### config.mk
export PLATFORM = asap7
export DESIGN_NAME = rx_byte_fifo
export DESIGN_NICKNAME = d
export VERILOG_FILES = /design/src/rtl/rx_fifo_pkg.sv /design/src/rtl/rx_fifo_mem.sv /design/src/rtl/rx_byte_fifo.sv
export SDC_FILE = /design/constraint.sdc
export NUM_CORES = 1
export LEC_CHECK = 0
export BUFFER_PORTS_ARGS = -buffer_cell BUFx4_ASAP7_75t_R
export CORE_MARGIN = 1.2
export CORE_UTILIZATION = 30
export CORNER = BC
export CTS_CLUSTER_DIAMETER = 15
export CTS_CLUSTER_SIZE = 24
export DETAILED_ROUTE_END_ITERATION = 10
export GPL_TIMING_DRIVEN = 0
export SYNTH_ARGS = -nofsm -noshare
export SYNTH_HDL_FRONTEND = slang
export SYNTH_SLANG_ARGS = --single-unit
### constraint.sdc
# times in ps, capacitances in fF
create_clock -name clk -period 330 [get_ports clk]
set_input_delay 66 -clock clk [delete_from_list [all_inputs] [get_ports clk]]
set_output_delay 66 -clock clk [all_outputs]
set_load 0.5 [all_outputs]
### src/rtl/rx_fifo_pkg.sv
// Shared types and defaults for the UART receive byte FIFO.
// RX_FIFO_ERR_TAG_EN adds a per-entry error tag bit to rx_entry_t.
package rx_fifo_pkg;

    localparam int BYTE_W            = 8;
    localparam int DEFAULT_DEPTH     = 8;
    localparam int DEFAULT_ERR_CNT_W = 8;

    typedef struct packed {
`ifdef RX_FIFO_ERR_TAG_EN
        logic              err;
`endif
        logic [BYTE_W-1:0] data;
    } rx_entry_t;

endpackage

### src/rtl/rx_fifo_mem.sv
// FIFO storage: DEPTH x rx_entry_t registers, one synchronous write port and
// one asynchronous read port. Storage is intentionally not reset.
module rx_fifo_mem
    import rx_fifo_pkg::*;
#(
    parameter int DEPTH = DEFAULT_DEPTH,
    parameter int AW    = $clog2(DEPTH)
) (
    input  logic            clk,
    input  logic            we,
    input  logic [AW-1:0]   waddr,
    input  rx_entry_t       wdata,
    input  logic [AW-1:0]   raddr,
    output rx_entry_t       rdata
);

    rx_entry_t mem [DEPTH];

    always_ff @(posedge clk) begin
        if (we) begin
            mem[waddr] <= wdata;
        end
    end

    assign rdata = mem[raddr];

endmodule

### src/rtl/rx_byte_fifo.sv
// Receive byte buffer behind the UART receiver: edge-detected capture, error
// screening, show-ahead FIFO, sticky overflow and saturating bad-frame count.
// Optional feature macro: RX_FIFO_ERR_TAG_EN (store bad frames with a tag).
module rx_byte_fifo
    import rx_fifo_pkg::*;
#(
    parameter int DEPTH     = DEFAULT_DEPTH,
    parameter int ERR_CNT_W = DEFAULT_ERR_CNT_W
) (
    input  logic                     clk,
    input  logic                     rst,
    input  logic [BYTE_W-1:0]        P_DATA,
    input  logic                     data_valid,
    input  logic                     par_err,
    input  logic                     stop_err,
    input  logic                     rd_ready,
    input  logic                     ovf_clr,
    output logic [BYTE_W-1:0]        rd_data,
    output logic                     rd_valid,
    output logic                     rd_err,
    output logic [$clog2(DEPTH):0]   count,
    output logic                     overflow,
    output logic [ERR_CNT_W-1:0]     err_cnt
);

    localparam int AW = $clog2(DEPTH);
    localparam int CW = AW + 1;

`ifdef RX_FIFO_ERR_TAG_EN
    localparam logic TAG_MODE = 1'b1;
`else
    localparam logic TAG_MODE = 1'b0;
`endif

    logic          dv_q;
    logic          frame;
    logic          bad;
    logic          push_req;
    logic          push;
    logic          pop;
    logic          full;
    logic [AW-1:0] wr_ptr;
    logic [AW-1:0] rd_ptr;
    rx_entry_t     wr_entry;
    rx_entry_t     rd_entry;

    assign frame    = data_valid & ~dv_q;
    assign bad      = par_err | stop_err;
    assign push_req = frame & (~bad | TAG_MODE);
    assign full     = (count == CW'(DEPTH));
    assign rd_valid = (count != '0);
    assign pop      = rd_valid & rd_ready;
    // A full FIFO still takes a byte when the head leaves in the same cycle.
    assign push     = push_req & (~full | pop);

    always_comb begin
        wr_entry      = '0;
        wr_entry.data = P_DATA;
`ifdef RX_FIFO_ERR_TAG_EN
        wr_entry.err  = bad;
`endif
    end

    rx_fifo_mem #(
        .DEPTH (DEPTH),
        .AW    (AW)
    ) u_mem (
        .clk   (clk),
        .we    (push),
        .waddr (wr_ptr),
        .wdata (wr_entry),
        .raddr (rd_ptr),
        .rdata (rd_entry)
    );

    assign rd_data = rd_entry.data;
`ifdef RX_FIFO_ERR_TAG_EN
    // Gated so the tag reads 0 out of reset even though storage is not reset.
    assign rd_err = rd_valid & rd_entry.err;
`else
    assign rd_err = 1'b0;
`endif

    always_ff @(posedge clk or negedge rst) begin
        if (!rst) begin
            dv_q     <= 1'b1;
            wr_ptr   <= '0;
            rd_ptr   <= '0;
            count    <= '0;
            overflow <= 1'b0;
            err_cnt  <= '0;
        end else begin
            dv_q <= data_valid;
            if (push) begin
                wr_ptr <= wr_ptr + AW'(1);
            end
            if (pop) begin
                rd_ptr <= rd_ptr + AW'(1);
            end
            case ({push, pop})
                2'b10:   count <= count + CW'(1);
                2'b01:   count <= count - CW'(1);
                default: count <= count;
            endcase
            if (push_req && !push) begin
                overflow <= 1'b1;
            end else if (ovf_clr) begin
                overflow <= 1'b0;
            end
            if (frame && bad && (err_cnt != '1)) begin
                err_cnt <= err_cnt + ERR_CNT_W'(1);
            end
        end
    end

endmodule
### asap7_excerpts/config.mk
# Some lines of asap7/config.mk
# The design's config.mk overrides what is set with ?=.
export DONT_USE_CELLS          = *x1p*_ASAP7* *xp*_ASAP7*
export DONT_USE_CELLS          += SDF* ICG*
export IO_PLACER_H             ?= M4
export IO_PLACER_V             ?= M5
export PLACE_DENSITY ?= 0.60
export MIN_ROUTING_LAYER       ?= M2
export MIN_CLK_ROUTING_LAYER   ?= M4
export MAX_ROUTING_LAYER       ?= M7
### asap7_excerpts/tech.lef
# Some lines of asap7/lef/asap7_tech_1x_201209.lef
LAYER M2
  TYPE ROUTING ;
  DIRECTION HORIZONTAL ;
  WIDTH 0.018 ;
  PITCH 0.045 0.036 ;
END M2
LAYER M3
  TYPE ROUTING ;
  DIRECTION VERTICAL ;
  PITCH 0.036 ;
  WIDTH 0.018 ;
END M3
LAYER M4
  TYPE ROUTING ;
  DIRECTION HORIZONTAL ;
  PITCH 0.048 ;
  WIDTH 0.024 ;
END M4
LAYER M5
  TYPE ROUTING ;
  DIRECTION VERTICAL ;
  PITCH 0.048 ;
  WIDTH 0.024 ;
END M5
LAYER M6
  TYPE ROUTING ;
  DIRECTION HORIZONTAL ;
  PITCH 0.064 ;
  WIDTH 0.032 ;
END M6
LAYER M7
  TYPE ROUTING ;
  DIRECTION VERTICAL ;
  PITCH 0.064 ;
  WIDTH 0.032 ;
  TYPE ROUTING ;
  DIRECTION VERTICAL ;
END M7
# Some lines of asap7/lef/asap7sc7p5t_28_R_1x_220121a.lef
SITE asap7sc7p5t
  CLASS CORE ;
  SIZE 0.054 BY 0.270 ;
END asap7sc7p5t
### asap7_excerpts/setRC.tcl
# Some lines of asap7/setRC.tcl
# Resistance in kohm and capacitance in fF, per um of wire. Final timing uses extracted values instead.
set_layer_rc -layer M2 -resistance 4.62311E-02 -capacitance 1.84542E-01
set_layer_rc -layer M3 -resistance 3.63251E-02 -capacitance 1.53955E-01
set_layer_rc -layer M4 -resistance 2.03083E-02 -capacitance 1.89434E-01
set_layer_rc -layer M5 -resistance 1.93005E-02 -capacitance 1.71593E-01
set_layer_rc -layer M6 -resistance 1.18619E-02 -capacitance 1.76146E-01
set_layer_rc -layer M7 -resistance 1.25311E-02 -capacitance 1.47030E-01
set_wire_rc -signal -resistance 3.23151E-02 -capacitance 1.73323E-01
set_wire_rc -clock -resistance 5.13971E-02 -capacitance 1.44549E-01
### asap7_excerpts/cells.lib
/* Excerpt of the cell library that the flow read, with its values unchanged. It holds, for a
   selection of cell families, the type with the most instances after synthesis. It also covers part
   of the worst setup path after layout. Some of that path's arcs have their delay table, in full.
   Where several tables fit an arc's edges, the slowest sets its delay; tables that set no delay on
   this path are left out. Units and nominal conditions, the same in each file, are given once.
   Everything else is left out. */
/* asap7/lib/NLDM/asap7sc7p5t_AO_RVT_FF_nldm_211120.lib.gz */
library (asap7sc7p5t_AO_RVT_FF_nldm_211120) {
  delay_model : table_lookup;
  capacitive_load_unit (1,ff);
  leakage_power_unit : "1pW";
  time_unit : "1ps";
  voltage_unit : "1V";
  nom_temperature : 0;
  nom_voltage : 0.77;
  operating_conditions (PVT_0P77V_0C) {
    process : 1;
    temperature : 0;
    voltage : 0.77;
  }
  lu_table_template (delay_template_7x7_x1) {
    variable_1 : input_net_transition;
    variable_2 : total_output_net_capacitance;
  }
  cell (AO21x1_ASAP7_75t_R) {
    area : 0.08748;
    leakage_power () {
      value : 82.0151;
    }
    pin (Y) {
      direction : output;
      function : "(A1 * A2) + (B)";
      timing () {
        related_pin : "B";
        timing_sense : positive_unate;
        timing_type : combinational;
        when : "(!A1 * A2)";
        cell_fall (delay_template_7x7_x1) {
          index_1 ("5, 10, 20, 40, 80, 160, 320");
          index_2 ("0.72, 1.44, 2.88, 5.76, 11.52, 23.04, 46.08");
          values ( \
            "14.9859, 17.1689, 20.9613, 27.8794, 41.2786, 67.9014, 121.083", \
            "16.1007, 18.2854, 22.0666, 28.9953, 42.4014, 69.0261, 122.209", \
            "18.1893, 20.3957, 24.1997, 31.1317, 44.5267, 71.1549, 124.335", \
            "21.4145, 23.7052, 27.5874, 34.5734, 48.0512, 74.688, 127.859", \
            "26.231, 28.6314, 32.6428, 39.769, 53.2913, 80.0352, 133.199", \
            "33.7709, 36.3984, 40.5847, 47.8101, 61.3779, 88.0961, 141.433", \
            "45.2899, 48.1824, 52.787, 60.49, 74.245, 101.124, 154.347" \
          );
        }
      }
    }
    pin (A1) {
      direction : input;
      capacitance : 0.620008;
    }
    pin (A2) {
      direction : input;
      capacitance : 0.634173;
    }
    pin (B) {
      direction : input;
      capacitance : 0.634463;
    }
  }
}
/* asap7/lib/NLDM/asap7sc7p5t_INVBUF_RVT_FF_nldm_220122.lib.gz */
library (asap7sc7p5t_INVBUF_RVT_FF_nldm_211120) {
  cell (INVx1_ASAP7_75t_R) {
    area : 0.04374;
    leakage_power () {
      value : 32.6162;
    }
    pin (Y) {
      direction : output;
      function : "!A";
    }
    pin (A) {
      direction : input;
      capacitance : 0.683716;
    }
  }
}
/* asap7/lib/NLDM/asap7sc7p5t_SIMPLE_RVT_FF_nldm_211120.lib.gz */
library (asap7sc7p5t_SIMPLE_RVT_FF_nldm_250407) {
  lu_table_template (delay_template_7x7) {
    variable_1 : input_net_transition;
    variable_2 : total_output_net_capacitance;
  }
  cell (AND3x1_ASAP7_75t_R) {
    area : 0.08748;
    cell_leakage_power : 64.4823;
    leakage_power () {
      value : 64.4823;
    }
    pin (Y) {
      direction : output;
      function : "(A * B * C)";
    }
    pin (A) {
      direction : input;
      capacitance : 0.653322;
    }
    pin (B) {
      direction : input;
      capacitance : 0.612447;
    }
    pin (C) {
      direction : input;
      capacitance : 0.645417;
    }
  }
  cell (NAND2x1_ASAP7_75t_R) {
    area : 0.08748;
    pin (Y) {
      direction : output;
      function : "(!A) + (!B)";
      timing () {
        related_pin : "B";
        timing_sense : negative_unate;
        timing_type : combinational;
        cell_fall (delay_template_7x7) {
          index_1 ("5, 10, 20, 40, 80, 160, 320");
          index_2 ("0.72, 1.44, 2.88, 5.76, 11.52, 23.04, 46.08");
          values ( \
            "5.07962, 6.60964, 9.56679, 15.401, 26.994, 50.1675, 96.4414", \
            "6.2146, 8.04685, 11.0664, 16.9149, 28.5445, 51.6913, 98.0291", \
            "7.52647, 9.95867, 13.8238, 19.9753, 31.6101, 54.7895, 101.113", \
            "9.01385, 12.2779, 17.3905, 25.3686, 37.7962, 60.9974, 107.375", \
            "10.4924, 14.7092, 21.5665, 32.2384, 48.427, 73.4517, 119.847", \
            "11.2839, 16.9624, 26.0131, 40.2937, 61.8858, 94.5008, 144.766", \
            "10.0819, 17.6799, 29.8127, 48.5209, 77.6413, 121.129, 186.739" \
          );
        }
      }
    }
    pin (A) {
      direction : input;
      capacitance : 1.07898;
    }
    pin (B) {
      direction : input;
      capacitance : 1.08055;
    }
  }
}
/* asap7/lib/NLDM/asap7sc7p5t_SEQ_RVT_FF_nldm_220123.lib */
library (asap7sc7p5t_SEQ_RVT_FF_nldm_220123) {
  lu_table_template (delay_template_7x7) {
    variable_1 : input_net_transition;
    variable_2 : total_output_net_capacitance;
  }
  cell (DFFASRHQNx1_ASAP7_75t_R) {
    area : 0.37908;
    pin (QN) {
      direction : output;
      function : "IQN";
      timing () {
        related_pin : "CLK";
        timing_sense : non_unate;
        timing_type : rising_edge;
        cell_rise (delay_template_7x7) {
          index_1 ("5, 10, 20, 40, 80, 160, 320");
          index_2 ("0.72, 1.44, 2.88, 5.76, 11.52, 23.04, 46.08");
          values ( \
            "36.9439, 40.4758, 46.3054, 55.9834, 72.4464, 103.23, 163.707", \
            "38.459, 42.001, 47.8334, 57.5094, 74.0094, 104.727, 165.441", \
            "41.1668, 44.7092, 50.5411, 60.2201, 76.7139, 107.432, 168.159", \
            "45.1073, 48.6359, 54.4694, 64.1477, 80.6348, 111.372, 172.001", \
            "50.24, 53.786, 59.6159, 69.2883, 85.7843, 116.456, 177.253", \
            "56.9003, 60.432, 66.263, 75.9417, 92.3965, 123.158, 183.723", \
            "64.9872, 68.507, 74.3301, 83.9773, 100.474, 131.281, 191.669" \
          );
        }
      }
    }
    pin (CLK) {
      direction : input;
      capacitance : 0.503152;
    }
    pin (D) {
      direction : input;
      capacitance : 0.623429;
    }
    pin (RESETN) {
      direction : input;
      capacitance : 0.802909;
    }
    pin (SETN) {
      direction : input;
      capacitance : 1.16446;
    }
    ff (IQN,IQNN) {
      clear : "!SETN";
      clocked_on : "CLK";
      next_state : "!D";
      preset : "!RESETN";
    }
  }
  cell (DFFHQNx1_ASAP7_75t_R) {
    area : 0.2916;
    leakage_power () {
      value : 150.698;
    }
    pin (QN) {
      direction : output;
      function : "IQN";
    }
    pin (CLK) {
      direction : input;
      capacitance : 0.52201;
    }
    pin (D) {
      direction : input;
      capacitance : 0.62135;
    }
    ff (IQN,IQNN) {
      clocked_on : "CLK";
      next_state : "!D";
    }
  }
}
=== After elaboration in Yosys (flattened, before gate mapping) ===
Memory sizes are Yosys's and may differ from the RTL's.
Index checks and enable logic that the tools add are counted.

* Add/subtract/negate cells: 5
* Equality and inequality tests: 4
* Muxes and demuxes: 5
* Bitwise gates (word level): 9
* Reductions and logical operators: 7

{| class="wikitable"
|+ Operators with widths
! operator !! count
|-
| adder 8 x 1 -> 8 bit, second input constant || 1
|-
| != test 8 bit, second input constant || 1
|-
| case mux 4 bit (2 select lines) || 1
|-
| adder 3 x 1 -> 3 bit, second input constant || 2
|-
| adder 4 x 1 -> 4 bit, second input constant || 1
|-
| bitwise AND 1 bit || 4
|-
| == test 4 bit, second input constant || 1
|-
| 2-to-1 mux 1 bit || 4
|-
| nonzero test 2 bit || 2
|-
| nonzero test 4 bit || 1
|-
| subtractor 4 x 1 -> 4 bit, second input constant || 1
|-
| logical AND 1 bit || 3
|-
| NOT 1 bit || 3
|-
| == test 2 x 1 -> 1 bit, second input constant || 1
|-
| == test 2 bit, second input constant || 1
|-
| bitwise OR 1 bit || 2
|-
| zero test 1 bit || 1
|}

* Bits in registers: 20
* Bits in writable memories: 64
* Input port bits: 15
* Word-level logic and storage cells: 37
* Memories: 1

{| class="wikitable"
|+ Memory list
! name !! words !! bits a word !! read ports !! clocked after memory_dff !! wr ports !! RTL line !! RTL
|-
| u_mem.mem || 8 || 8 || 1 || 0 || 1 || rx_fifo_mem.sv:17 || <nowiki>rx_entry_t mem [DEPTH];</nowiki>
|}

=== Depth between registers and ports, before layout ===
* Depth in word-level cells: 7
* Depth in mapped cells: 8
* Mapped depth without buffers: 7

=== By module ===
A second synthesis with hierarchy kept.

* Cell total of the unflattened synthesis: 447
* Area, all modules: 59.618 µm²

{| class="wikitable"
|+ By module, submodules not included
! module !! times used !! cells an instance !! area an instance (µm²)
|-
| rx_fifo_mem || 1 || 337 || 43.478
|-
| rx_byte_fifo || 1 || 110 || 16.140
|}

=== Worst setup path before layout ===
No wires, ideal clock.

* Kind: reg2out
* From: register rd_ptr[1]
* To: output rd_data[5]
* Data arrival time: 147.3 ps
* Path slack: 116.7 ps
* Stages on the path, launching flop included: 7
* Path buffers: 2
* Cell sequence: DFFASRHQNx1 -> BUFx3 -> BUFx2 -> NAND2x1 -> OA211x2 -> AO21x1 -> OA21x2

* Longest elaborated chain between the ends: 1

{| class="wikitable"
|+ Ends and longest elaborated chain
! item !! RTL line !! RTL
|-
| start, declared || rx_byte_fifo.sv:43 || <nowiki>logic [AW-1:0] rd_ptr;</nowiki>
|-
| start signal, assigned || rx_byte_fifo.sv:98 || <nowiki>rd_ptr <= rd_ptr + AW'(1);</nowiki>
|-
| memory (8 x 8 bit) || n/a ||
|-
| end, declared || rx_byte_fifo.sv:18 || <nowiki>output logic [BYTE_W-1:0] rd_data,</nowiki>
|}

Every way passes these cells.

=== Worst setup path after layout ===
Same ends and word-level chain as after synthesis.

=== Use of the excerpt's cells after synthesis ===
{| class="wikitable"
|+ Instances and area
! library cell !! count !! area of all instances (µm²)
|-
| INVx1 || 87 || 3.805
|-
| DFFHQNx1 || 64 || 18.662
|-
| AO21x1 || 54 || 4.724
|-
| AND3x1 || 45 || 3.937
|-
| NAND2x1 || 28 || 2.449
|-
| DFFASRHQNx1 || 20 || 7.582
|-
| other types (32) || 205 || 22.074
|-
| total || 503 || 63.233
|}

=== Slew, load and delay along the final worst setup path ===
Loads are pin plus wire capacitance. Wire resistance can move a delay away from a plain table lookup.

* Kind: reg2out
* Clock arrival at the launching flip-flop: 49.2 ps

{| class="wikitable"
|+ Arc by arc
! library cell !! arc !! edges !! input wire delay (ps) !! input slew (ps) !! load (fF) !! cell delay (ps)
|-
| DFFASRHQNx1 || CLK -> QN || rise -> rise || 0.0 || 21.0 || 0.73 || 41.4
|-
| BUFx3 || A -> Y || rise -> rise || 0.1 || 13.2 || 8.75 || 20.7
|-
| BUFx2 || A -> Y || rise -> rise || 1.1 || 22.0 || 11.82 || 31.3
|-
| NAND2x1 || B -> Y || rise -> fall || 0.9 || 40.1 || 0.50 || 8.0
|-
| OA211x2 || B -> Y || fall -> fall || 0.0 || 10.9 || 0.86 || 26.3
|-
| AO21x1 || B -> Y || fall -> fall || 0.1 || 9.8 || 1.77 || 19.0
|-
| OA21x2 || A2 -> Y || fall -> fall || 0.4 || 12.9 || 0.81 || 18.1
|-
| BUFx4 || A -> Y || fall -> fall || 0.1 || 6.6 || 0.72 || 17.5
|}

* Data arrival time: 234.3 ps
* Required time: 264.0 ps
* Path slack: 29.7 ps

==> impl_metrics.yaml <==
die:
  io-pin-count: 38
  die_x_microns: 16.92
  die-area_sq_um: 286.2
  die_h_microns: 16.92
  core_sq_um: 207.1
  row_count: 53
  start_util_pct: 30.53
placement:
  dp_hpwl_microns: 982.2
  detailedPlace.worstSlack_ps: 85.58
  placed_area_sq_um: 70.12
  gp_congestion: 0.5462
  portBuffers: 29
timing:
  slew_headroom_pct: 84.66
  final.min_clock_period_ps: 300.3
  fin_crit_sh_pct: 90.99
  rsz0062_at_grt: "false"
  worst_slew_pin_slew_ps: 49.08
  fmax_mhz: 3330
  slew_viol_final: 0
  holdWs_ps: 19.23
  finalClockSkew_ps: 3.243
  hold_viol: 0
  setup_tns_ps: 0
  setup-violations-final: 0
  worst_slack_ps: 29.74
finish:
  multi_input_comb_area_sq_um: 29.20
  fin_area_sq_um: 71.84
  antenna_cells: 0
  drive_above_1_share_pct: 31.92
  syn2layout_area_growth_pct: 13.60
  final_nets: 578
  regArea_sq_um: 26.24
  fill_cells: 959
worst_setup_path:
  startpoint_type: "flip-flop"
  crit_start: "rd_ptr[1]"
  path_buf_inv: 3
  reg2reg_to: "count[2]"
  cp_max_fo: 10
  end_kind: "output port"
  rr_startpoint: "count[0]"
  cp.arrival_ps: 234
  required_ps: 264
  max_stage_delay_ps: 41
  crit_family: "buffers and inverters"
  worst-setup-path-type: "reg -> out"
  worstRegToRegCells: 8
  path_cells: "BUFx3 -> BUFx2 -> NAND2x1 -> OA211x2 -> AO21x1 -> OA21x2 -> BUFx4"
  slowest_stage: "DFFASRHQNx1"
  regToRegSetupSlack_ps: 124
route:
  drt_iter0_drc: 89
  drt-wirelength-per-cell_microns: 1.964
  drc_errors: 0
  vias: 4393
  firstDrtPassIters: 4
  antenna_left: 0
  avgViaCountPerCell: 6.527
  wirelength_microns: 1322
global_route:
  grt_start_max_net_pins: 21
  overflow: 0
  grt_pass1_vias: 4020
  groute.usage.overall_pct: 5.787
  grt_pass1_wl_microns: 2085
clocking:
  cts_buffer_depth: 2
  htree_levels: 3
  clock_latency_ps: 49
  cts_root_buffer: "BUFx4"
  postCtsSetupBuffers: 0
  clkSlewWorstSetupHoldPaths_ps: 21
  tritoncts: "built"
  cts_buffers: 9
  holdBufCountCts: 0
  cts_resized: 0
  cts_sinks: 84
logic_synthesis:
  synth_seq_cells: 84
  yosys.area.top_type: "DFFHQNx1"
  synth_top_cells_by_count: "INVx1, DFFHQNx1, AO21x1"
  synth_cells: 503
  async_reset_ff_share_pct: 23.81
  syn_area_sq_um: 63.23
  yosysMostFrequentCell: "INVx1"
  synth.area.top_cells: "DFFHQNx1, DFFASRHQNx1, AO21x1, AND3x1, INVx1"
  ys.flop_type: "DFFHQNx1"
  ys_warn_count: 1
  yosysSeqAreaShare_pct: 41.50
  yosys.cell_types.count: 38
  synth_top_cell_area_share_pct: 29.51
  synth.avg_cell_area_sq_um: 0.1257
run:
  cap_violations: 0
pwr:
  peakVddDrop_v: 0.006712
  power.total_w: 0.001876
  p_leak_nw: 44.21
  powerDensity_mw_per_mm2: 26120
hold_path:
  worstHoldStart: "data_valid"
  min_path_cells: 1
  whs_endpoint: "dv_q"
  min_path_type: "in -> reg"
status:
  status: "complete, no violations"
==> state kept, by name, indices dropped and copies added (netlist names) <==
signal / flops
wr_ptr: 3
rd_ptr: 3
u_mem.mem: 64
overflow: 1
err_cnt: 8
count: 4
dv_q: 1
==> routing by layer <==
metal	wire, microns	vias up	track usage, %
M2	578	2377	14.30
M1	-	1743	-
M7	0	-	0
M4	136	27	2.476
M5	26	0	1.214
M3	581	246	10.38
M6	0	0	0
==> cells in the final DEF (no fill, tap or decap), types with 6 or more instances in the layout <==
cell type / count
AND3x1: 45
AO21x1: 54
BUFx2: 23
BUFx4: 38
BUFx6f: 9
DFFASRHQNx1: 20
DFFHQNx1: 64
INVx1: 87
NAND2x1: 28
NOR2x1: 13
OA211x2: 25
OA21x2: 36
OR3x1: 33
OR3x2: 6
TIEHIx1: 20
XNOR2x2: 7
==> stage by stage <==
step	util [%]	std cells
floorplan	-	522
global placement	33.86	657
detailed placement	33.86	657
CTS	34.69	673
global route	34.69	673
finish	34.69	673
==> where the power goes <==
part	total, W	internal [W]	switching, W
clock network	0.000249	0.0000991	0.000150
registers	0.000720	0.000630	0.0000896
logic	0.000907	0.000493	0.000414
==> how the worst max path moves through the flow <==
| stage | to | depth (start not counted) |
|---|---|---|
| final | rd_data[5] | 7 |
| after global routing | rd_data[5] | 7 |
| after CTS | rd_data[5] | 7 |
| after detailed placement | rd_data[5] | 7 |
| after global placement | rd_data[6] | 7 |
| after floorplan | rd_data[5] | 6 |
==> layout make-up <==
type	count	area share, %
Inverter	87	5.297
Clock buffer	10	1.603
Clock inverter	6	0.7916
Timing Repair Buffer	29	4.120
Sequential cell	84	36.53
Buffer	38	5.419
Tap cell	106	4.303
Tie cell	21	1.279
Multi-Input combinational cell	292	40.65
==> cells by family (layout without fill, tap and decap cells) <==
| group | after synthesis | after routing | synth area share, % |
|---|---|---|---|
| AOI/OAI and AO/OA | 129 | 129 | 20.80 |
| other | 2 | 21 | 0.1383 |
| DFF | 84 | 84 | 41.50 |
| buffers and inverters | 125 | 170 | 12.17 |
| adders and majority gates | 1 | 1 | 0.3228 |
| xor gates and xnor gates | 10 | 10 | 2.605 |
| and+or+nand+nor | 152 | 152 | 22.46 |
Note: power is estimated with default switching activity, not from simulation.
